<file path="config.mk">
export PLATFORM = ihp-sg13g2
export DESIGN_NAME = instruction_memory_pipelined
export DESIGN_NICKNAME = d
export VERILOG_FILES = /design/src/rtl/instruction_memory_pipelined.sv
export SDC_FILE = /design/constraint.sdc
export NUM_CORES = 1
export LEC_CHECK = 0
export BUFFER_PORTS_ARGS = -buffer_cell sg13g2_buf_4
export CAP_MARGIN = 15
export CORE_UTILIZATION = 61
export DETAILED_ROUTE_END_ITERATION = 10
export PLACE_DENSITY = 0.84
export SYNTH_ARGS = -nofsm -noshare
export SYNTH_HDL_FRONTEND = slang
export SYNTH_SLANG_ARGS = --single-unit
</file>
<file path="constraint.sdc">
create_clock -name clk -period 1.6 [get_ports clk]
set_input_delay 0.08 -clock clk [delete_from_list [all_inputs] [get_ports clk]]
set_output_delay 0.08 -clock clk [all_outputs]
set_load 0.1 [all_outputs]
</file>
<file path="src/rtl/instruction_memory_pipelined.sv">
// Registered-output instruction memory: one-cycle fetch into a 2-entry response
// buffer, run-time loader port, and NOP+fault code for misaligned or out-of-range PCs.
module instruction_memory_pipelined #(
    parameter int              XLEN   = 32,
    parameter int              ADDR_W = 32,
    parameter int              DEPTH  = 32,
    parameter logic [XLEN-1:0] NOP    = 'h00000013
) (
    input  logic                     clk,
    input  logic                     rst_n,
    input  logic                     flush,
    input  logic                     req_valid,
    output logic                     req_ready,
    input  logic [ADDR_W-1:0]        req_addr,
    output logic                     resp_valid,
    input  logic                     resp_ready,
    output logic [XLEN-1:0]          resp_inst,
    output logic [ADDR_W-1:0]        resp_pc,
    output logic [1:0]               resp_fault,
    input  logic                     ld_en,
    input  logic [$clog2(DEPTH)-1:0] ld_addr,
    input  logic [XLEN-1:0]          ld_data,
    output logic [7:0]               fault_cnt
);
    localparam int IW = $clog2(DEPTH);

    logic [XLEN-1:0]   mem [DEPTH];
    logic [XLEN-1:0]   buf_inst  [2];
    logic [ADDR_W-1:0] buf_pc    [2];
    logic [1:0]        buf_fault [2];
    logic              wptr, rptr;
    logic [1:0]        count;
    logic              push, pop;
    logic [ADDR_W-3:0] word_idx;
    logic              in_range;
    logic [XLEN-1:0]   rd_inst;
    logic [1:0]        rd_fault;

    assign resp_valid = (count != 2'd0);
    assign pop        = resp_valid & resp_ready;
    assign req_ready  = rst_n & ~ld_en & ~flush & ((count < 2'd2) | pop);
    assign push       = req_valid & req_ready;

    // Full-width compare so high address bits never alias into the array.
    assign word_idx = req_addr[ADDR_W-1:2];
    assign in_range = word_idx < (ADDR_W-2)'(DEPTH);

    always_comb begin
        rd_inst  = mem[word_idx[IW-1:0]];
        rd_fault = 2'b00;
        if (req_addr[1:0] != 2'b00) begin
            rd_inst  = NOP;
            rd_fault = 2'b01;
        end else if (!in_range) begin
            rd_inst  = NOP;
            rd_fault = 2'b10;
        end
    end

    // Array is deliberately not reset so loaded programs survive a core reset.
    always_ff @(posedge clk) begin
        if (ld_en) mem[ld_addr] <= ld_data;
    end

    always_ff @(posedge clk) begin
        if (push) begin
            buf_inst[wptr]  <= rd_inst;
            buf_pc[wptr]    <= req_addr;
            buf_fault[wptr] <= rd_fault;
        end
    end

    always_ff @(posedge clk or negedge rst_n) begin
        if (!rst_n) begin
            count <= 2'd0;
            wptr  <= 1'b0;
            rptr  <= 1'b0;
        end else if (flush) begin
            count <= 2'd0;
            wptr  <= 1'b0;
            rptr  <= 1'b0;
        end else begin
            case ({push, pop})
                2'b10: begin
                    count <= count + 2'd1;
                    wptr  <= ~wptr;
                end
                2'b01: begin
                    count <= count - 2'd1;
                    rptr  <= ~rptr;
                end
                2'b11: begin
                    wptr <= ~wptr;
                    rptr <= ~rptr;
                end
                default: ;
            endcase
        end
    end

    always_ff @(posedge clk or negedge rst_n) begin
        if (!rst_n)
            fault_cnt <= 8'd0;
        else if (push && rd_fault != 2'b00 && fault_cnt != 8'hFF)
            fault_cnt <= fault_cnt + 8'd1;
    end

    assign resp_inst  = resp_valid ? buf_inst[rptr]  : '0;
    assign resp_pc    = resp_valid ? buf_pc[rptr]    : '0;
    assign resp_fault = resp_valid ? buf_fault[rptr] : '0;
endmodule

</file>
# Word level (Yosys, flattened, before mapping)
# Memory sizes are Yosys's and may differ from the RTL's.
# Index checks and enable logic that the tools add are counted.
totals:
  register_bits: 12
  mem_bits_rw: 1156
  inputBits: 75
  out_inout_bits: 76
  wordCells: 54
  mem_count: 4
mem_list:
  columns: ["name", "words", "width", "read_ports", "rd_clocked_by_memory_dff", "write_ports", "line", "rtl"]
  rows:
  - ["mem", 32, 32, 1, 0, 1, "27", "logic [XLEN-1:0] mem [DEPTH];"]
  - ["buf_inst", 2, 32, 1, 0, 1, "28", "logic [XLEN-1:0] buf_inst [2];"]
  - ["buf_pc", 2, 32, 1, 0, 1, "29", "logic [ADDR_W-1:0] buf_pc [2];"]
  - ["buf_fault", 2, 2, 1, 0, 1, "30", "logic [1:0] buf_fault [2];"]
classes:
  n_addsub: 3
  magnitude_cmp: 2
  eq_ne: 4
  muxes: 17
  bitwise: 10
  reduce_logical: 10
ops:
  columns: ["cell", "count"]
  rows:
  - ["32-bit 2-to-1 mux", 4]
  - ["30-bit by 6-bit < comparator with 1-bit output (second input constant)", 1]
  - ["2-bit nonzero test", 5]
  - ["8-bit by 1-bit adder with 8-bit output (second input constant)", 1]
  - ["1-bit 2-to-1 mux", 8]
  - ["2-bit 2-to-1 mux", 4]
  - ["8-bit != test (second input constant)", 1]
  - ["1-bit bitwise AND", 5]
  - ["2-bit == test (second input constant)", 2]
  - ["1-bit inverter", 4]
  - ["2-bit case mux with 2 select lines", 1]
  - ["2-bit OR reduction", 2]
  - ["3-bit nonzero test", 1]
  - ["2-bit by 1-bit adder with 2-bit output (second input constant)", 1]
  - ["2-bit by 1-bit == test with 1-bit output (second input constant)", 1]
  - ["1-bit logical AND", 2]
  - ["2-bit < comparator (second input constant)", 1]
  - ["2-bit by 1-bit subtractor with 2-bit output (second input constant)", 1]
  - ["1-bit bitwise OR", 1]

# Depth between registers and ports, before layout
# Gate-level depths: netlist (run 1).
logic_depth:
  word_depth: 9
  ltp_mapped: 10

# Worst setup path after synthesis (run 1)
# No wires, ideal clock.
synth_path:
  kind: "register -> register"
  startpoint: "register count[1]"
  endpoint: "memory buf_pc[1][4]"
  arrival_time_ns: 1.798
  slack_ns: -0.320
  stages_incl_launch_ff: 10
  n_path_buf: 4
  period_less_slack_ns: 1.920
  path_cell_list: "dfrbpq_1 > buf_8 > nor2b_2 > nor4_2 > and2_1 > buf_8 > and2_1 > buf_8 > buf_8 > mux2_1"
synth_between:
  elab_chain_cells: 7
  elab_cells_between_ends: 8
  cone_classes: "order compare (1); mux (2); bitwise (4); reduce/logical (1)"
synth_rtl:
  columns: ["element", "line", "rtl"]
  rows:
  - ["start: declaration", "32", "logic [1:0] count;"]
  - ["start signal: assignment", "85", "count <= count + 2'd1;"]
  - ["start signal: assignment", "89", "count <= count - 2'd1;"]
  - ["2-bit nonzero test", "39", "assign resp_valid = (count != 2'd0);"]
  - ["1-bit bitwise AND", "40", "assign pop = resp_valid & resp_ready;"]
  - ["1-bit bitwise OR (*)", "41", "assign req_ready = rst_n & ~ld_en & ~flush & ((count < 2'd2) | pop);"]
  - ["1-bit bitwise AND (*)", "41", null]
  - ["net req_ready", "13", "output logic req_ready,"]
  - ["1-bit bitwise AND (*)", "42", "assign push = req_valid & req_ready;"]
  - ["1-bit 2-to-1 mux (*)", "66", "if (push) begin"]
  - ["1-bit 2-to-1 mux (implied by the code) (*)", "68", "buf_pc[wptr] <= req_addr;"]
  - ["end: declaration", "29", null]
# Mark *: on every way through the listed nets, which the timed path passes. The rest lies on a longest branch.

# Worst setup path in the final report (run 1)
layout_path:
  startpoint: "input port req_addr[26]"
  endpoint: "memory buf_inst[0][26]"
layout_between:
  elab_chain_cells: 3
layout_rtl:
  columns: ["element", "line", "rtl"]
  rows:
  - ["start: declaration", "14", "input logic [ADDR_W-1:0] req_addr,"]
  - ["30-bit by 6-bit < comparator with 1-bit output", "46", "assign in_range = word_idx < (ADDR_W-2)'(DEPTH);"]
  - ["32-bit 2-to-1 mux", "54", "end else if (!in_range) begin"]
  - ["32-bit 2-to-1 mux", "51", "if (req_addr[1:0] != 2'b00) begin"]
  - ["end: declaration", "28", null]
# Every way passes these cells.

==> run summary, run 1 <==
* routability congestion estimate from global placement: 0.493
* global routing usage summed across all routing layers: 0.131
* average footprint of a synthesized cell: 26.7 µm²
* Worst Path Max Fanout: 8
* Fin Clk Skew: 0.0103 ns
* net switching power: 14.3 mW
* clk slew on worst S/H paths: 0.02 ns
* worst vdd ir: 0.0163 V
* highest achievable clock rate: 608 MHz
* result of the run: complete, but fails checks
* post-synthesis cell type with the largest combined area: sg13g2_dfrbpq_1
* Worst-Skew Late Latency: 0.42 ns
* initial standard-cell utilization of the core: 0.618
* global-route wire length before repair: 295 mm
* commonest non-fill, non-tap cells in the layout: sg13g2_dfrbpq_1, sg13g2_tiehi, sg13g2_mux2_1
* Slew Limit Fails: 0
* quantity of I/O buffers inserted on ports: 150
* setup repair after global routing missed its margin: yes
* relative contribution of combinational cells to total power: 0.092
* data required time at the worst endpoint: 1.88 ns
* count of routing violations after the opening detailed-route iteration: 2032
* maximum number of pins on one net before global-route repair: 17
* standard cell with the maximum stage delay on the critical path: sg13g2_dlygate4sd3_1
* antenna violations before repair: 0
* static leakage: 3590 nW
* TritonCTS Sinks: 1168
* Gate Count Post-Synth: 3755
* number of max-fanout violations in the final report: 1
* switching power share of the total: 0.169
* worst min-delay path class: input port to flip-flop
* shortest clock period the worst path allows after layout: 1.65 ns
* layout cell share with drive strength beyond 1: 0.126
* number of distinct library cells after synthesis: 36
* count of nets after finishing: 5608
* power density over the cells: 689 nW/µm²
* drt pass-1 iters: 7
* Worst-Margin Slew: 0.412 ns
* Max clock buf depth: 4
* horizontal die dimension: 440 µm
* Avg WL per Cell: 36.4 µm
* tapcell count: 0
* critical path data arrival time: 1.92 ns
* final cycle utilization of the critical path: 1.03
* Final Util: 0.756
* Die Y-Extent: 440 µm
* crit-path max cell delay: 0.37 ns
* vias in the first global route: 36400
* number of instances on the worst hold path: 5
* Die Footprint: 194000 µm²
* number of top-level pins: 151
* worst setup path class: input port to flip-flop
* Seq pwr share: 0.575
* number of max-capacitance violations reported: 0
* half-perimeter wire length after placement: 142 mm
* relative slew slack: 0.836
* total grt overflow: 0
* CTS Buf Count: 195
* FF+latch count, synth: 1168
* top-area cell type share of the netlist area: 0.571
* post-route worst setup slack: -0.0455 ns
* leading register cell type out of synthesis: sg13g2_dfrbpq_1
* Core Area: 162000 µm²
* root buffer cell: sg13g2_buf_16
* antenna violation net count after detailed routing: 0
* number of H-tree levels: 5
* clock tree from TritonCTS: built
* Synth Warn #: 1
* final hold violation count: 0
* violated checks: max-fanout violations, negative setup slack
* number of cell instances on the worst register-to-register path: 6
* most common cell after layout, fill and taps aside: sg13g2_dfrbpq_1
* leading cell types by total area after synthesis: sg13g2_dfrbpq_1, sg13g2_mux2_1, sg13g2_mux4_1
* Internal: 70.3 mW
* Critical Path, Cell by Cell: dlygate4sd3_1, buf_4, nor4_1, buf_1, nand3_1, nor4_2, buf_2, buf_8, buf_8, nand3_1, buf_2, o21ai_1
* total via count after detailed routing: 34600
* via-per-instance ratio: 6.24
* total power: 84.5 mW
* number of placement rows: 106
* post-route DRC violation count: 0
* count of final setup violators: 5
* area added between synthesis and finish: 22.4%
* nature of the critical path endpoint: flip-flop
* DRT Wirelength: 202 mm
* critical path launch point type: input port
* post-synth design cell area: 100000 µm²
* clock power share: 0.333
* sequential cell area fraction in the yosys report: 0.571
## logic make-up (layout without fill, tap and decap cells)
kind of cell	count (synthesis)	in the layout	synth area share
DFF	1168	1168	0.571
muxes	1409	1409	0.306
buffers and inverters	443	1078	0.0576
AOI/OAI and AO/OA	318	318	0.0291
and+or+nand+nor	408	408	0.0347
xor gates and xnor gates	8	8	0.00116
other	1	1157	0.0000724
## cell usage after synthesis, types with 59 or more instances
cell	n
sg13g2_dfrbpq_1	1168
sg13g2_mux2_1	1153
sg13g2_mux4_1	256
sg13g2_a21oi_1	176
sg13g2_buf_1	169
sg13g2_nand2_1	143
sg13g2_o21ai_1	136
sg13g2_buf_8	95
sg13g2_buf_4	93
sg13g2_nand2b_1	81
sg13g2_buf_2	68
sg13g2_nor2_1	59
## critical path: cells and delay by family
family | cells | cell delay [ns]
buffers and inverters | 7 | 1.08
AO/OA/AOI/OAI | 1 | 0.09
AND/OR/NAND/NOR | 4 | 0.67
## power by group through the flow
stage               combinational (mW)  clock (mW)  sequential [mW]
floorplan                         5.96           0             48.1
global placement                  7.17           0             48.5
detailed placement                7.39           0             48.7
CTS                               7.64        28.1             48.5
global route                      8.36        29.1             48.9
finish                            7.80        28.2             48.6
## routing by layer
metal	wire (µm)	vias up	global-route usage	share of wire
Metal3	89900	828	0.212	0.44
Metal1	-	17200	-	-
Metal4	6620	4	0.00289	0.033
Metal5	11	-	0	0.000054
Metal2	106000	16600	0.318	0.52
## timing repair
action | CTS | global route
gates resized for setup | 11 | 38
endpoints found under the setup margin | 67 | 46
pin swaps | 1 | 2
hold buffers | 65 | 0
hold endpoints to repair | 516 | 0
setup buffers | 2 | 4
## flip-flops by register name, summed over array words and instances (netlist names)
signal     flops
buf_pc        64
fault_cnt      8
mem         1024
buf_fault      4
buf_inst      64
count          2
rptr           1
wptr           1
## final timing paths
path	start	endpoint	slack [ns]
worst max-delay path	req_addr[26]	buf_inst[0][26]	-0.05
worst min-delay path	req_addr[8]	buf_fault[1][1]	0.12
worst max register to register	count[1]	buf_pc[1][13]	0.08
worst min register to register	buf_inst[1][8]	buf_inst[1][8]	0.28
max in group asynchronous	rst_n	wptr	1.06
min in group asynchronous	rst_n	fault_cnt[1]	0.24
## stage by stage
step,cell area [µm²],hold WS [ns],setup TNS (ns),instances,setup WS (ns)
after floorplan,109000,0.177,-36.13,4910,-0.318
after global placement,112000,0.243,-2.02,5264,-0.199
after detailed placement,112000,0.245,-4.67,5265,-0.256
after CTS,122000,0.00758,0,5541,0.00383
after global routing,123000,0.0297,-0.670,5545,-0.0852
final,123000,0.120,-0.0979,5546,-0.0455
## area by class of cell
class | instances | area (µm²)
repair buffers | 857 | 10100
fillers | 5575 | 39500
tie cells | 1156 | 8390
multi-input cells | 2143 | 37400
inverters | 12 | 67.1
clock buffers | 209 | 9480
diodes | 1 | 5.44
flip-flops and latches | 1168 | 57200
Power figures use the tool's default switching activity.
==> run 2: changes to the inputs <==
Settings changed: PLACE_DENSITY 0.84 to 0.8, SKIP_LAST_GASP from default to 1.
==> run 2 against run 1 <==
  * The flow still finishes with violations (max-fanout violations, negative setup slack)
  * Sequential share of layout area down 0.052 points
  * Combinational power down 0.5%
  * Global-route usage about the same
  * Count of clock-buffer cells in the layout unchanged
  * Non-clock buffer count down 20
  * Power down 0.11%
  * Via count down 1.9%
  * Clock skew about the same
  * Clock power about the same
  * Worst hold slack worse by 0.020 ns
==> run summary, run 2 (synthesis results as in run 1) <==
* final hold slack: 0.0993 ns, was 0.120 ns
* antenna violations before repair: 1, was 0
* antenna violation net count after detailed routing: 0, unchanged
* global-route wire length before repair: 294 mm, was 295 mm
* Worst-Skew Late Latency: 0.41 ns, was 0.42 ns
* Worst Path Max Fanout: 8, unchanged
* setup repair after global routing missed its margin: yes, unchanged
* final non-filler cell total: 5525, was 5546
* number of max-capacitance violations reported: 0, unchanged
* number of flip-flops under the largest register name: 1024, unchanged
* DRT Wirelength: 200 mm, was 202 mm
* cell family contributing the most delay on the critical path: buffers and inverters, unchanged
* horizontal die dimension: 440 µm, unchanged
* number of top-level pins: 151, unchanged
* vias in the first global route: 36300, was 36400
* Fin Clk Skew: 0.0100 ns, was 0.0103 ns
* maximum number of pins on one net before global-route repair: 17, unchanged
* number of H-tree levels: 5, unchanged
* count of nets after finishing: 5588, was 5608
* wire length on Metal3: 90.9 mm, was 89.9 mm
* standard cell with the maximum stage delay on the critical path: sg13g2_nor2_1, was sg13g2_dlygate4sd3_1
* routed length on Metal2: 105 mm, was 106 mm
* shortest clock period the worst path allows after layout: 1.60 ns, was 1.65 ns
* layout cell share with drive strength beyond 1: 0.132, was 0.126
* clock tree from TritonCTS: built, unchanged
* final hold violation count: 0, unchanged
* Die Footprint: 194000 µm², unchanged
* number of placement rows: 106, unchanged
* largest register by flop count: mem, unchanged
* violated checks: max-fanout violations, negative setup slack, unchanged
* Crit path buffers/inverters: 3, was 7
* quantity of I/O buffers inserted on ports: 150, unchanged
* post-route worst setup slack: -0.00355 ns, was -0.0455 ns
* number of max-fanout violations in the final report: 1, unchanged
* Slew Limit Fails: 0, unchanged
* worst min-delay path class: input port to flip-flop, unchanged
* CTS Buf Count: 195, unchanged
* Worst-Margin Slew: 0.469 ns, was 0.412 ns
* count of final setup violators: 2, was 5
* routability congestion estimate from global placement: 0.493, about the same
* nature of the critical path endpoint: flip-flop, unchanged
* post-route DRC violation count: 0, unchanged
* number of instances in the placed design: 5240, was 5265
* relative slew slack: 0.813, was 0.836
* power density over the cells: 688 nW/µm², was 689 nW/µm²
* Metal4 WL post-DR: 4.50 mm, was 6.62 mm
* Final Util: 0.757, was 0.756
* Critical Path, Cell by Cell: dlygate4sd3_1, buf_4, nand3b_1, nor2_1, buf_2, mux2_1, was dlygate4sd3_1, buf_4, nor4_1, buf_1, nand3_1, nor4_2, buf_2, buf_8, buf_8, nand3_1, buf_2, o21ai_1
* area added between synthesis and finish: 22.5%, was 22.4%
* Max clock buf depth: 4, unchanged
* Core Area: 162000 µm², unchanged
* via-per-instance ratio: 6.15, was 6.24
* worst setup path class: input port to flip-flop, unchanged
* Die Y-Extent: 440 µm, unchanged
* Avg WL per Cell: 36.3 µm, was 36.4 µm
* count of routing violations after the opening detailed-route iteration: 2014, was 2032
* total grt overflow: 0, unchanged
* worst vdd ir: 0.0153 V, was 0.0163 V
* filler instances: 5737, was 5575
* root buffer cell: sg13g2_buf_16, unchanged
* post-route cell area: 123000 µm², about the same
* tapcell count: 0, unchanged
* clk slew on worst S/H paths: 0.02 ns, about the same
* final cycle utilization of the critical path: 1.00, was 1.03
* static leakage: 3560 nW, was 3590 nW
* total via count after detailed routing: 34000, was 34600
* TritonCTS Sinks: 1168, unchanged
* critical path data arrival time: 1.89 ns, was 1.92 ns
* drt pass-1 iters: 5, was 7
* most common cell after layout, fill and taps aside: sg13g2_dfrbpq_1, unchanged
* global routing usage summed across all routing layers: 0.131, about the same
* critical path launch point type: input port, unchanged
* post-detailed-placement cell area: 112000 µm², about the same
* result of the run: complete, but fails checks, unchanged
* antenna diode count: 0, was 1
* initial standard-cell utilization of the core: 0.618, unchanged
* half-perimeter wire length after placement: 143 mm, was 142 mm
* highest achievable clock rate: 624 MHz, was 608 MHz
* crit-path max cell delay: 0.48 ns, was 0.37 ns
* registers with the most flip-flops: mem: 1024 flops, buf_inst: 64 flops, buf_pc: 64 flops, unchanged
* commonest non-fill, non-tap cells in the layout: sg13g2_dfrbpq_1, sg13g2_tiehi, sg13g2_mux2_1, unchanged
* data required time at the worst endpoint: 1.88 ns, about the same
-- run 2: worst paths after layout --
kind | start | endpoint | slack [ns] | cells after the start
hold reg to reg | buf_inst[0][16] | buf_inst[0][16] | 0.28 | 2
max in group asynchronous | rst_n | fault_cnt[7] | 1.10 | 3
min in group asynchronous | rst_n | fault_cnt[0] | 0.26 | 2
hold / removal | req_addr[7] | buf_fault[1][1] | 0.1 | 5
setup / recovery | ld_en | mem[1][24] | -0.004 | 6
setup reg to reg | mem[22][24] | buf_inst[0][24] | 0.15 | 7
-- run 2: cell type report --
type,instances,area [µm²],share of cell area
clock buffers,209,9480,0.0772
inverters,12,67.1,0.000547
flip-flops and latches,1168,57200,0.466
repair buffers,837,10300,0.0835
multi-input cells,2143,37300,0.304
tie cells,1156,8390,0.0684
-- run 2: report_power, final --
part	internal (mW)	switching, mW
registers	46.5	1.97
clock network	19.0	9.17
logic	4.77	3.00
total	70.3	14.1
-- run 2: per-stage QoR --
step	power, mW	worst slack, ns	TNS, ns
after detailed placement	56.1	-0.225	-2.21
final	84.4	-0.00355	-0.00398
after global routing	86.4	-0.0588	-0.193
after CTS	84.2	-0.00244	-0.00244
after floorplan	54.1	-0.318	-36.13
after global placement	55.8	-0.253	-2.07
-- run 2: tightest hold or removal path: cells and delay by family --
family / cells / cell delay, ns
AND/OR/NAND/NOR: 2 / 0.11
buffers and inverters: 1 / 0.07
AO/OA/AOI/OAI: 2 / 0.18
-- run 2: timing repair --
item	CTS	global route
gates resized for setup	12	34
hold endpoints to repair	509	0
pin swaps	0	2
setup buffers	0	11
setup endpoints to repair	56	63
hold buffers	65	0
-- run 2: routing by layer --
layer	global-route usage	share of wire	vias to the layer above
Metal1	-	-	17100
Metal2	0.314	0.52	16200
Metal3	0.216	0.45	599
Metal4	0.00287	0.022	8
Metal5	0	0.00024	-
==> run 3: changes to the inputs <==
Settings changed: REMOVE_ABC_BUFFERS from default to 1.
==> run 3 against run 2 <==
  * The run ends with max-fanout violations unresolved
  * Sequential share of layout area about the same
  * Global-route usage down 0.33 points
  * Combinational power down 0.8%
  * Largest power group unchanged
==> run summary, run 3 (synthesis results as in run 1) <==
* critical path launch point type: input port, unchanged
* global routing usage summed across all routing layers: 0.128, was 0.131
* Worst-Skew Late Latency: 0.41 ns, about the same
* launching instance or port of the critical path: req_addr[18], was ld_en
* setup repair after global routing missed its margin: yes, unchanged
* worst min-delay path class: input port to flip-flop, unchanged
* antenna violation net count after detailed routing: 0, unchanged
* area added between synthesis and finish: 22.6%, was 22.5%
* final non-filler cell total: 5522, was 5525
* worst setup path class: input port to flip-flop, unchanged
* routed length on Metal2: 103 mm, was 105 mm
* worst vdd ir: 0.0160 V, was 0.0153 V
* clock tree from TritonCTS: built, unchanged
* launch instance of the worst min-delay path: ld_addr[2], was req_addr[7]
* shortest clock period the worst path allows after layout: 1.51 ns, was 1.60 ns
* initial standard-cell utilization of the core: 0.618, unchanged
* commonest non-fill, non-tap cells in the layout: sg13g2_dfrbpq_1, sg13g2_tiehi, sg13g2_mux2_1, unchanged
* number of max-fanout violations in the final report: 1, unchanged
* filler instances: 5749, was 5737
* routability congestion estimate from global placement: 0.497, was 0.493
* Worst R2R End: buf_pc[1][20], was buf_inst[0][24]
* static leakage: 3560 nW, about the same
* Max clock buf depth: 4, unchanged
* power density over the cells: 686 nW/µm², was 688 nW/µm²
* origin of the critical flop-to-flop path: count[1], was mem[22][24]
* TritonCTS Sinks: 1168, unchanged
* count of routing violations after the opening detailed-route iteration: 1736, was 2014
* Worst Path Max Fanout: 8, unchanged
* antenna violations before repair: 0, was 1
* Slew Limit Fails: 0, unchanged
* nature of the critical path endpoint: flip-flop, unchanged
* layout cell share with drive strength beyond 1: 0.128, was 0.132
* clk slew on worst S/H paths: 0.02 ns, about the same
* final hold violation count: 0, unchanged
* Fin Clk Skew: 0.00847 ns, was 0.0100 ns
* Avg WL per Cell: 35.6 µm, was 36.3 µm
* root buffer cell: sg13g2_buf_16, unchanged
* DRT Wirelength: 197 mm, was 200 mm
* Metal4 WL post-DR: 3.85 mm, was 4.50 mm
* via-per-instance ratio: 6.08, was 6.15
* count of nets after finishing: 5584, was 5588
* critical path data arrival time: 1.78 ns, was 1.89 ns
* Core Area: 162000 µm², unchanged
* R2R setup slack: 0.12 ns, was 0.15 ns
* quantity of I/O buffers inserted on ports: 150, unchanged
* number of instances in the placed design: 5243, was 5240
* Die Footprint: 194000 µm², unchanged
* result of the run: complete, but fails checks, unchanged
* relative slew slack: 0.861, was 0.813
* post-route DRC violation count: 0, unchanged
* largest register by flop count: mem, unchanged
* number of top-level pins: 151, unchanged
* maximum number of pins on one net before global-route repair: 17, unchanged
* global-route wire length before repair: 288 mm, was 294 mm
* highest achievable clock rate: 661 MHz, was 624 MHz
* total power: 84.3 mW, was 84.4 mW
* final cycle utilization of the critical path: 0.946, was 1.00
* total grt overflow: 0, unchanged
* number of placement rows: 106, unchanged
* tapcell count: 0, unchanged
* count of final setup violators: 0, was 2
* number of flip-flops under the largest register name: 1024, unchanged
* CTS Buf Count: 195, unchanged
* total via count after detailed routing: 33600, was 34000
* horizontal die dimension: 440 µm, unchanged
* half-perimeter wire length after placement: 141 mm, was 143 mm
* number of max-capacitance violations reported: 0, unchanged
* Critical Path End: buf_inst[0][21], was mem[1][24]
* registers with the most flip-flops: mem: 1024 flops, buf_inst: 64 flops, buf_pc: 64 flops, unchanged
* most common cell after layout, fill and taps aside: sg13g2_dfrbpq_1, unchanged
* violated checks: max-fanout violations, was max-fanout violations, negative setup slack
* number of H-tree levels: 5, unchanged
* Worst-Margin Slew: 0.348 ns, was 0.469 ns
* Die Y-Extent: 440 µm, unchanged
* vias in the first global route: 35800, was 36300
* data required time at the worst endpoint: 1.87 ns, was 1.88 ns
* drt pass-1 iters: 4, was 5
* number of cell instances on the worst register-to-register path: 7, unchanged
* wire length on Metal3: 89.6 mm, was 90.9 mm
run 3: cell types whose count changed in the layout (fill, tap and decap cells not counted), moves of 7 or more:
cell            before  now
sg13g2_nand2_1     121  143
sg13g2_buf_2       148  138
sg13g2_buf_8        97  123
sg13g2_a21oi_2       4   26
sg13g2_nand2_2      24    2
sg13g2_buf_1       305  312
sg13g2_buf_4       218  193
sg13g2_a21oi_1     172  150
run 3: worst min-delay path by stage:
stage	end	depth (start not counted)
final	mem[21][2]	5
after CTS	mem[21][2]	5
after floorplan	rptr	1
after global placement	rptr	2
after detailed placement	rptr	2
after global routing	mem[12][26]	5
run 3: timing repair:
| action | in CTS | in global routing |
|---|---|---|
| resized for setup | 53 | 54 |
| setup buffers | 0 | 4 |
| hold buffers | 65 | 0 |
| endpoints found under the hold margin | 579 | 0 |
| pin swaps | 1 | 4 |
| setup endpoints to repair | 48 | 62 |
run 3: metal layers:
metal	vias up	global-route usage	part of all wire
Metal3	518	0.213	0.46
Metal2	15900	0.302	0.52
Metal5	-	0.000488	0.0016
Metal1	17100	-	-
Metal4	15	0.00257	0.020
run 3: final cells by class:
type,instances,area [µm²],area share
Sequential cell,1168,57200,0.466
Multi-Input combinational cell,2143,37300,0.304
Timing Repair Buffer,833,10400,0.0844
Clock buffer,209,9480,0.0772
Tie cell,1156,8390,0.0683
Inverter,12,67.1,0.000546
Antenna cell,1,5.44,0.0000443
run 3: stage by stage:
stage          TNS [ns]  area [µm²]   util  setup slack [ns]  hold slack (ns)
2_1_floorplan   -351.20      103000      -             -1.12            0.136
3_3_place_gp          0      112000  0.688            0.0116            0.255
3_5_place_dp    -0.0457      112000  0.688           -0.0413            0.255
4_1_cts         -0.0526      122000  0.755           -0.0345           0.0670
5_1_grt          -0.127      123000  0.758           -0.0483           0.0843
6_report              0      123000  0.758            0.0862            0.157
run 3: critical path: stages:
cell and delay [ns]:
sg13g2_dlygate4sd3_1 0.37, sg13g2_buf_4 0.09, sg13g2_nor4_1 0.19, sg13g2_nand3_1 0.25, sg13g2_nor4_2 0.18, sg13g2_buf_8 0.14, sg13g2_buf_8 0.10, sg13g2_buf_2 0.10
sg13g2_nand3_1 0.12, sg13g2_o21ai_1 0.14
run 3: where the power goes:
| group | internal (mW) | total (mW) | switching, mW |
|---|---|---|---|
| sequential | 46.5 | 48.5 | 1.97 |
| combinational | 4.76 | 7.70 | 2.94 |
| clock | 19.0 | 28.1 | 9.11 |
| total | 70.3 | 84.3 | 14.0 |
